<file path="config.mk">
export PLATFORM = asap7
export DESIGN_NAME = muldiv_ctrl
export DESIGN_NICKNAME = d
export VERILOG_FILES = /design/src/rtl/muldiv_ctrl_pkg.sv /design/src/rtl/muldiv_ctrl_div_radix2.sv /design/src/rtl/muldiv_ctrl.sv
export SDC_FILE = /design/constraint.sdc
export NUM_CORES = 2
export LEC_CHECK = 0
export BUFFER_PORTS_ARGS = -buffer_cell BUFx2_ASAP7_75t_R
export CAP_MARGIN = 0
export CORE_UTILIZATION = 41
export CORNER = TC
export CTS_BUF_LIST = BUFx16f_ASAP7_75t_R
export CTS_CLUSTER_SIZE = 20
export DETAILED_ROUTE_END_ITERATION = 10
export PLACE_DENSITY = 0.7
export SETUP_SLACK_MARGIN = 40.0
export SYNTH_ARGS = -nofsm -noshare
export SYNTH_HDL_FRONTEND = slang
export SYNTH_HIERARCHICAL = 1
export SYNTH_MINIMUM_KEEP_SIZE = 0
export SYNTH_SLANG_ARGS = --single-unit
</file>
<file path="constraint.sdc">
# times in ps, capacitances in fF
create_clock -name clk -period 1060 [get_ports clk]
set_input_delay 53 -clock clk [delete_from_list [all_inputs] [get_ports clk]]
set_output_delay 53 -clock clk [all_outputs]
set_load 1 [all_outputs]
</file>
<file path="src/rtl/muldiv_ctrl_pkg.sv">
// Shared types, op codes and helpers for the HI/LO multiply/divide sequencer.
package muldiv_ctrl_pkg;

   localparam int DATA_W  = 32;
   localparam int DWORD_W = 64;
   localparam int ALUOP_W = 8;
   localparam int CNT_W   = 5;

   typedef logic [DATA_W-1:0]  data_t;
   typedef logic [DWORD_W-1:0] dword_t;
   typedef logic [ALUOP_W-1:0] aluop_t;

   localparam aluop_t ALU_NOP   = 8'h00;
   localparam aluop_t ALU_ADD   = 8'h01;
   localparam aluop_t ALU_SUB   = 8'h02;
   localparam aluop_t ALU_MUL   = 8'h10;
   localparam aluop_t ALU_MULT  = 8'h11;
   localparam aluop_t ALU_MULTU = 8'h12;
   localparam aluop_t ALU_MADD  = 8'h13;
   localparam aluop_t ALU_MADDU = 8'h14;
   localparam aluop_t ALU_MSUB  = 8'h15;
   localparam aluop_t ALU_MSUBU = 8'h16;
   localparam aluop_t ALU_DIV   = 8'h17;
   localparam aluop_t ALU_DIVU  = 8'h18;

   typedef enum logic [1:0] {
      MDU_IDLE = 2'd0,
      MDU_RUN  = 2'd1,
      MDU_DONE = 2'd2
   } mdu_state_e;

   function automatic logic is_mul_signed(input aluop_t op);
      return op inside {ALU_MUL, ALU_MULT, ALU_MADD, ALU_MSUB};
   endfunction

   function automatic logic is_mul_unsigned(input aluop_t op);
      return op inside {ALU_MULTU, ALU_MADDU, ALU_MSUBU};
   endfunction

   function automatic logic is_div(input aluop_t op);
      return op inside {ALU_DIV, ALU_DIVU};
   endfunction

   // 0x80000000 comes back unchanged, which read as unsigned is 2^31.
   function automatic data_t abs_mag(input data_t x);
      return x[DATA_W-1] ? data_t'(-x) : x;
   endfunction

endpackage

</file>
<file path="src/rtl/muldiv_ctrl_div_radix2.sv">
// Radix-2 restoring divider core: remainder/quotient/divisor registers and iteration counter.
module div_radix2
   import muldiv_ctrl_pkg::*;
#(
   parameter int DIV_ITER = 32
) (
   input  logic  clk,
   input  logic  rst,
   input  logic  start,
   input  logic  abort,
   input  logic  en,
   input  data_t dividend,
   input  data_t divisor,
   output logic  last,
   output data_t quo,
   output data_t rem
);

   data_t            rem_q, rem_d;
   data_t            quo_q, quo_d;
   data_t            dsr_q, dsr_d;
   logic [CNT_W-1:0] cnt_q, cnt_d;
   logic [DATA_W:0]  shifted;
   data_t            diff;
   logic             fits;

   // A successful trial leaves a result below 2^32, so the low 32 bits are exact.
   assign shifted = {rem_q, quo_q[DATA_W-1]};
   assign fits    = shifted >= {1'b0, dsr_q};
   assign diff    = shifted[DATA_W-1:0] - dsr_q;

   always_comb begin
      rem_d = rem_q;
      quo_d = quo_q;
      dsr_d = dsr_q;
      cnt_d = cnt_q;
      if (abort) begin
         cnt_d = '0;
      end else if (start) begin
         rem_d = '0;
         quo_d = dividend;
         dsr_d = divisor;
         cnt_d = '0;
      end else if (en) begin
         rem_d = shifted[DATA_W-1:0];
         quo_d = {quo_q[DATA_W-2:0], 1'b0};
         if (fits) begin
            rem_d    = diff;
            quo_d[0] = 1'b1;
         end
         cnt_d = cnt_q + 1'b1;
      end
   end

   always_ff @(posedge clk) begin
      if (rst) begin
         rem_q <= '0;
         quo_q <= '0;
         dsr_q <= '0;
         cnt_q <= '0;
      end else begin
         rem_q <= rem_d;
         quo_q <= quo_d;
         dsr_q <= dsr_d;
         cnt_q <= cnt_d;
      end
   end

   // quo/rem present the outcome of the iteration in progress, ready to capture on the last one.
   assign last = (cnt_q == CNT_W'(DIV_ITER - 1));
   assign quo  = quo_d;
   assign rem  = rem_d;

endmodule

</file>
<file path="src/rtl/muldiv_ctrl.sv">
// EX-stage HI/LO sequencer: registered 16x16 partial products, 32-step divider, stall request.
module muldiv_ctrl
   import muldiv_ctrl_pkg::*;
#(
   parameter int DIV_ITER = 32
) (
   input  logic   clk,
   input  logic   rst,
   input  aluop_t aluop,
   input  data_t  opr1,
   input  data_t  opr2,
   input  logic   stall_i,
   input  logic   flush,
   output dword_t mulhi,
   output dword_t mullo,
   output logic   mul_s,
   output dword_t divres,
   output logic   stallreq
);

   // state    | meaning
   // MDU_IDLE | no division active; a divide op in EX starts one
   // MDU_RUN  | one restoring iteration per cycle, pipeline held
   // MDU_DONE | divres valid; wait for the divide op to leave EX

   mdu_state_e state_q, state_d;
   dword_t     mulhi_q, mulhi_d;
   dword_t     mullo_q, mullo_d;
   logic       mul_s_q, mul_s_d;
   dword_t     divres_q, divres_d;
   logic       qsign_q, qsign_d;
   logic       rsign_q, rsign_d;

   logic       kill, mul_sgn, mul_op, div_op, div_sgn;
   logic       div_start, mul_ld, dv_last, dv_en, stall_req;
   data_t      mag1, mag2, dv_quo, dv_rem;
   data_t      pp_hh, pp_lh, pp_hl, pp_ll;

   // Reset mid-division behaves like a flush on top of clearing the registers.
   assign kill    = flush | rst;
   assign mul_sgn = is_mul_signed(aluop);
   assign mul_op  = mul_sgn | is_mul_unsigned(aluop);
   assign div_op  = is_div(aluop);
   assign div_sgn = (aluop == ALU_DIV);
   assign mag1    = (mul_sgn | div_sgn) ? abs_mag(opr1) : opr1;
   assign mag2    = (mul_sgn | div_sgn) ? abs_mag(opr2) : opr2;

   assign pp_hh = {16'b0, mag1[31:16]} * {16'b0, mag2[31:16]};
   assign pp_lh = {16'b0, mag1[15:0]}  * {16'b0, mag2[31:16]};
   assign pp_hl = {16'b0, mag1[31:16]} * {16'b0, mag2[15:0]};
   assign pp_ll = {16'b0, mag1[15:0]}  * {16'b0, mag2[15:0]};

   assign div_start = (state_q == MDU_IDLE) && div_op && !kill;
   assign dv_en     = (state_q == MDU_RUN) && !kill;
   assign stall_req = div_start || dv_en;
   assign mul_ld    = mul_op && !stall_i && !stall_req && !kill;

   div_radix2 #(.DIV_ITER(DIV_ITER)) u_div (
      .clk      (clk),
      .rst      (rst),
      .start    (div_start),
      .abort    (flush),
      .en       (dv_en),
      .dividend (mag1),
      .divisor  (mag2),
      .last     (dv_last),
      .quo      (dv_quo),
      .rem      (dv_rem)
   );

   always_comb begin
      state_d  = state_q;
      mulhi_d  = mulhi_q;
      mullo_d  = mullo_q;
      mul_s_d  = mul_s_q;
      divres_d = divres_q;
      qsign_d  = qsign_q;
      rsign_d  = rsign_q;

      unique case (state_q)
         MDU_IDLE: if (div_start) state_d = MDU_RUN;
         MDU_RUN:  if (dv_last)   state_d = MDU_DONE;
         MDU_DONE: if (!stall_i)  state_d = MDU_IDLE;
         default:                 state_d = MDU_IDLE;
      endcase
      if (kill) state_d = MDU_IDLE;

      if (div_start) begin
         qsign_d = div_sgn & (opr1[31] ^ opr2[31]);
         rsign_d = div_sgn & opr1[31];
      end

      if (dv_en && dv_last) begin
         divres_d = {rsign_q ? data_t'(-dv_rem) : dv_rem,
                     qsign_q ? data_t'(-dv_quo) : dv_quo};
      end

      if (mul_ld) begin
         mulhi_d = {pp_hh, pp_lh};
         mullo_d = {pp_hl, pp_ll};
         mul_s_d = mul_sgn & (opr1[31] ^ opr2[31]);
      end
   end

   always_ff @(posedge clk) begin
      if (rst) begin
         state_q  <= MDU_IDLE;
         mulhi_q  <= '0;
         mullo_q  <= '0;
         mul_s_q  <= 1'b0;
         divres_q <= '0;
         qsign_q  <= 1'b0;
         rsign_q  <= 1'b0;
      end else begin
         state_q  <= state_d;
         mulhi_q  <= mulhi_d;
         mullo_q  <= mullo_d;
         mul_s_q  <= mul_s_d;
         divres_q <= divres_d;
         qsign_q  <= qsign_d;
         rsign_q  <= rsign_d;
      end
   end

   assign mulhi    = mulhi_q;
   assign mullo    = mullo_q;
   assign mul_s    = mul_s_q;
   assign divres   = divres_q;
   assign stallreq = stall_req;

endmodule

</file>
== Yosys cells after proc, flatten, opt, wreduce, memory -nomap -nowiden ==
Cells that the tools add are included.
Cells by class
  eq/ne operators: 15
  add/subtract/negate cells: 6
  order comparisons: 1
  bitwise gates (word level): 8
  multipliers: 4
  reductions and logical operators: 19
  mux-type cells: 18
Operator list (count)
  two-way mux 32 bit: 13
  multiplier 16 x 16 -> 32 bit: 4
  negation 32 bit: 4
  equality test 8 x 5 -> 1 bit (second input constant): 9
  >= comparator 33 x 32 -> 1 bit: 1
  subtractor 32 bit: 1
  logical AND 1 bit: 7
  two-way mux 2 bit: 3
  inequality test 2 bit (second input constant): 3
  case mux 2 bit (3 select lines): 1
  adder 5 x 1 -> 5 bit (second input constant): 1
  equality test 5 bit (second input constant): 1
  nonzero test 4 bit: 1
  bitwise AND 1 bit: 3
  zero test 1 bit: 3
  bitwise OR 1 bit: 3
  AND reduction 3 bit: 1
  nonzero test 3 bit: 1
  OR reduction 3 bit: 1
  equality test 2 x 1 -> 1 bit (second input constant): 1
  equality test 2 bit (second input constant): 1
  zero test 2 bit: 1
  AND reduction 2 bit: 1
  nonzero test 2 bit: 1
  5 further kinds: 5
Storage, ports and cells
  register bits: 298
  input bits: 76
  output and inout bits: 194
  logic and storage cells: 82

== Longest topological paths before layout ==
  word-level depth: 8
  mapped depth: 36
  depth with buffers taken out: 32

== Cells and area by module ==
The synthesis kept the hierarchy.
Modules (own cells, without submodules)
  muldiv_ctrl: instances 1, area an instance 644.815 um^2, cells an instance 5862
  div_radix2: instances 1, area an instance 111.070 um^2, cells an instance 895

== Least setup slack after synthesis ==
Ideal clock, no wire load.
  path kind: input-to-reg
  from: input opr2[4]
  to: register mulhi_q[30], in the netlist mulhi[30]
  stages on the path: 32
  buffers on the path: 2
  required time: 1042.4 ps
  arrival time: 1152.4 ps
  slack: -110.0 ps
  cell sequence: OR5x1 OR4x1 OR4x1 OR4x1 NAND2x1 XOR2x2 INVx2 BUFx2 BUFx2 NAND2x1 FAx1 FAx1 INVx1 FAx1 INVx1 FAx1 INVx1 FAx1 INVx1 FAx1 XNOR2x2 OR4x1 AOI211x1 OA211x2 AOI21x1 OA211x2 NOR3x1 AO21x1 AO32x1 AO21x1 AND4x1 OR3x1
On the way
  longest elaborated chain between the ends: 4
Ends and longest elaborated chain
  start: declaration: line muldiv_ctrl.sv:11  | input data_t opr2,
  negation 32 bit: line muldiv_ctrl_pkg.sv:46  | return x[DATA_W-1] ? data_t'(-x) : x;
  two-way mux 32 bit: line muldiv_ctrl_pkg.sv:46
  two-way mux 32 bit: line muldiv_ctrl.sv:46  | assign mag2 = (mul_sgn | div_sgn) ? abs_mag(opr2) : opr2;
  via mag2[23]: line muldiv_ctrl.sv:36  | data_t mag1, mag2, dv_quo, dv_rem;
  multiplier 16 x 16 -> 32 bit: line muldiv_ctrl.sv:49  | assign pp_lh = {16'b0, mag1[15:0]} * {16'b0, mag2[31:16]};
  end signal: assignment: line muldiv_ctrl.sv:116  | mulhi_q <= mulhi_d;
  end: declaration: line muldiv_ctrl.sv:27  | dword_t mulhi_q, mulhi_d;
The timed path passes the listed nets, and every way through them passes these cells.
A chain may end at the register's enable or synchronous reset.

== Worst setup path in the final report ==
  from: input opr1[11]
  to: register mulhi_q[63], in the netlist mulhi[63]
On the way
  longest elaborated chain between the ends: 4
Ends and longest elaborated chain
  start: declaration: line muldiv_ctrl.sv:10  | input data_t opr1,
  negation 32 bit: line muldiv_ctrl_pkg.sv:46
  two-way mux 32 bit: line muldiv_ctrl_pkg.sv:46
  two-way mux 32 bit: line muldiv_ctrl.sv:45  | assign mag1 = (mul_sgn | div_sgn) ? abs_mag(opr1) : opr1;
  multiplier 16 x 16 -> 32 bit: line muldiv_ctrl.sv:48  | assign pp_hh = {16'b0, mag1[31:16]} * {16'b0, mag2[31:16]};
No other way between the ends.

==> impl_metrics.toml <==
[global_routing]
grt_pass1_vias = 54900
grt_pass1_wl_mm = 29.9
grt_usage = 0.116
grt_max_degree = 71
overflow = 0

[route]
m3_length_mm = 9.92
dr.pass1.iters = 4
via_count = 58200
wl_m4_mm = 2.55
wirelength_mm = 19.6
wl_per_cell_um = 2.45
routedLengthm2_mm = 6.48
avgViaCountPerCell = 7.27
drc_errors = 0
dr.first_iter.drc_count = 1253
ant_nets = 0

[synthesis]
synth.top_cells.by_count = "INVx1, FAx1, NOR2x1"
yosysTopAreaCellShare = 0.201
yosys_warnings = 33
synthFlopType = "DFFHQNx1"
ys_ff_latch = 298
yosysTopAreaCell = "FAx1"
synth_area_sq_um = 756
async_flop_share = 0
yosysSeqAreaShare = 0.115
post-synth-top-count-cell = "INVx1"
synth_area_per_cell_sq_um = 0.112
yosys-top-cells-area = "FAx1, DFFHQNx1, XNOR2x2, INVx1, NOR2x1"
ys_types = 47
synthesis.nets = 7576
syn_inst = 6757

[timing]
rsz0062_at_grt = "true"
worstMarginPinSlew_ps = 261
setup_viol = 0
post-route-period-util = 0.983
relSlewSlack = 0.186
max_freq_mhz = 960
hold_violations = 0
fin_worst_skew_ps = 9.99
drv_slew = 0
period_needed_ps = 1042

[critical_path]
cp-start-kind = "primary input"
cp.buffers_inverters = 8
cp.arrival_ps = 1101
reg2reg_from = "u_div/rem_q[6]"
cp_max_fo = 8
crit_required_ps = 1120
rr_endpoint = "divres[63]"
cp_slowest_stage_delay_ps = 68
path_depth = 32
crit_family = "adder cells"
end_kind = "flip-flop"
cp-endpoint = "mulhi[63]"
startpoint = "opr1[11]"
slowest_stage = "OR5x2"
reg2regPathDepth = 23
criticalPathCategory = "primary input to flip-flop"
r2r_slack_ps = 79
critPathMostFrequentCell = "FAx1"

[floorplan]
die_w_um = 44.9
initial_core_util = 0.413
core-area_sq_um = 1830
chipHeight_um = 44.9
fp.dieArea_sq_um = 2020
rows = 158
io_pins = 270

[finish]
fill_cells = 9043
multi_input_area_sq_um = 582
utilization = 0.470
design_area_sq_um = 859
fin_cells = 8008
drive_above_1_share = 0.444
area_growth_pct = 13.7
ff_latch_area_sq_um = 86.9
fin_nets = 8420
antennaDiodeCount = 0

[placement]
place_area_sq_um = 837
port_buffers = 269
dp_cells = 7873
post-dp-hpwl_mm = 16.5
place_congestion = 0.632

[clocking]
cts_sinks = 298
numCtsBuffers = 21
root_buffer = "BUFx16f"
clk_latency_ps = 86
h-tree-depth = 1
clockBufferDepth = 3
path_clk_slew_ps = 17
cts_tree = "done"

[power]
p_total_w = 0.00814
ir_worst_vdd_mv = 7.86
powerDensity_nw_per_um2 = 9470
p_leak_nw = 761

[flow_run]
cap_violations = 0

[status]
status = "finished, final reports clean"

[hold_path]
min_path_type = "primary input to flip-flop"
## kinds of logic after synthesis
kind of cell | Yosys count | share of synthesized area
and+or+nand+nor | 2196 | 0.258
buffers and inverters | 1776 | 0.118
AOI/OAI and AO/OA | 916 | 0.138
adders and majority gates | 884 | 0.225
xor gates and xnor gates | 687 | 0.146
DFF | 298 | 0.115
## registers in the layout (all words and copies together) (netlist names)
signal       flops
divres          64
mul_s            1
mulhi           64
mullo           64
qsign_q          1
rsign_q          1
state_q          2
u_div/cnt_q      5
u_div/dsr_q     32
u_div/quo_q     32
u_div/rem_q     32
## worst min-delay path: stages
cell and delay, ps:
BUFx2 23, AND4x1 20, OA21x2 22
## power breakdown
group / internal, W / leakage (nW) / switching, W
Combinational: 0.00431 / 683 / 0.00320
Sequential: 0.000335 / 65.1 / 0.000000451
Clock: 0.000155 / 13.0 / 0.000141
## layout by cell type, fill, tap and decap left out, drive strengths merged
cell type	n
INV	1425
BUF	1202
FA	743
NOR2	513
AND2	505
XNOR2	470
OR2	355
NAND2	355
DFFHQN	298
OA211	244
OR3	233
XOR2	217
AO21	184
OA21	174
MAJ	141
AND3	107
OAI21	96
OR4	65
AO32	42
AOI21	41
OAI22	35
AND4	29
AO221	29
AO22	23
OR5	14
AOI211	13
OA31	11
AND5	8
OA22	8
NOR3	7
NAND3	5
AOI221	4
CKINVDC	4
AO31	3
AO211	3
AOI22	2
OA222	2
AO222	1
OA33	1
## layout make-up
| class | instances | area share |
|---|---|---|
| flip-flops and latches | 298 | 0.101 |
| clock buffers | 23 | 0.00859 |
| inverters | 1417 | 0.0727 |
| clock inverters | 11 | 0.00216 |
| repair buffers | 1179 | 0.125 |
| multi-input cells | 4683 | 0.677 |
| well taps | 396 | 0.0134 |
| repair inverters | 1 | 0.0000679 |
## per-stage QoR
| step | hold slack [ps] | setup TNS [ps] | setup slack (ps) |
|---|---|---|---|
| floorplan | 58.9 | -228 | -56.8 |
| global placement | 63.0 | -1996 | -86.2 |
| detailed placement | 62.5 | -2509 | -97.7 |
| CTS | 0.549 | 0 | 29.1 |
| global route | 14.1 | -9.52 | -5.50 |
| finish | 20.5 | 0 | 18.4 |
## per-layer routing
| metal | track usage | vias up |
|---|---|---|
| M2 | 0.257 | 33000 |
| M4 | 0.0380 | 428 |
| M1 | - | 20900 |
| M3 | 0.245 | 3922 |
| M7 | 0 | - |
| M6 | 0.000913 | 2 |
| M5 | 0.0218 | 16 |
## what timing repair did
| action | 4_1_cts | 5_1_grt |
|---|---|---|
| setup endpoints to repair | 20 | 35 |
| endpoints found under the hold margin | 2 | 0 |
| pin swaps | 78 | 164 |
| gates resized for setup | 25 | 70 |
| hold buffers | 4 | 0 |
| setup buffers | 32 | 64 |
| gates cloned | 0 | 1 |
## worst min path at each step
| stage | slack, ps | cells after the start | endpoint | from |
|---|---|---|---|---|
| after global routing | 14 | 3 | rsign_q | opr1[31] |
| after detailed placement | 63 | 2 | divres[20] | divres[20] |
| after floorplan | 59 | 1 | mulhi[63] | mulhi[63] |
| final | 20 | 3 | rsign_q | opr1[31] |
| after CTS | 0.5 | 3 | rsign_q | opr1[31] |
| after global placement | 63 | 2 | divres[43] | divres[43] |
Note: power is estimated with default switching activity, not from simulation.
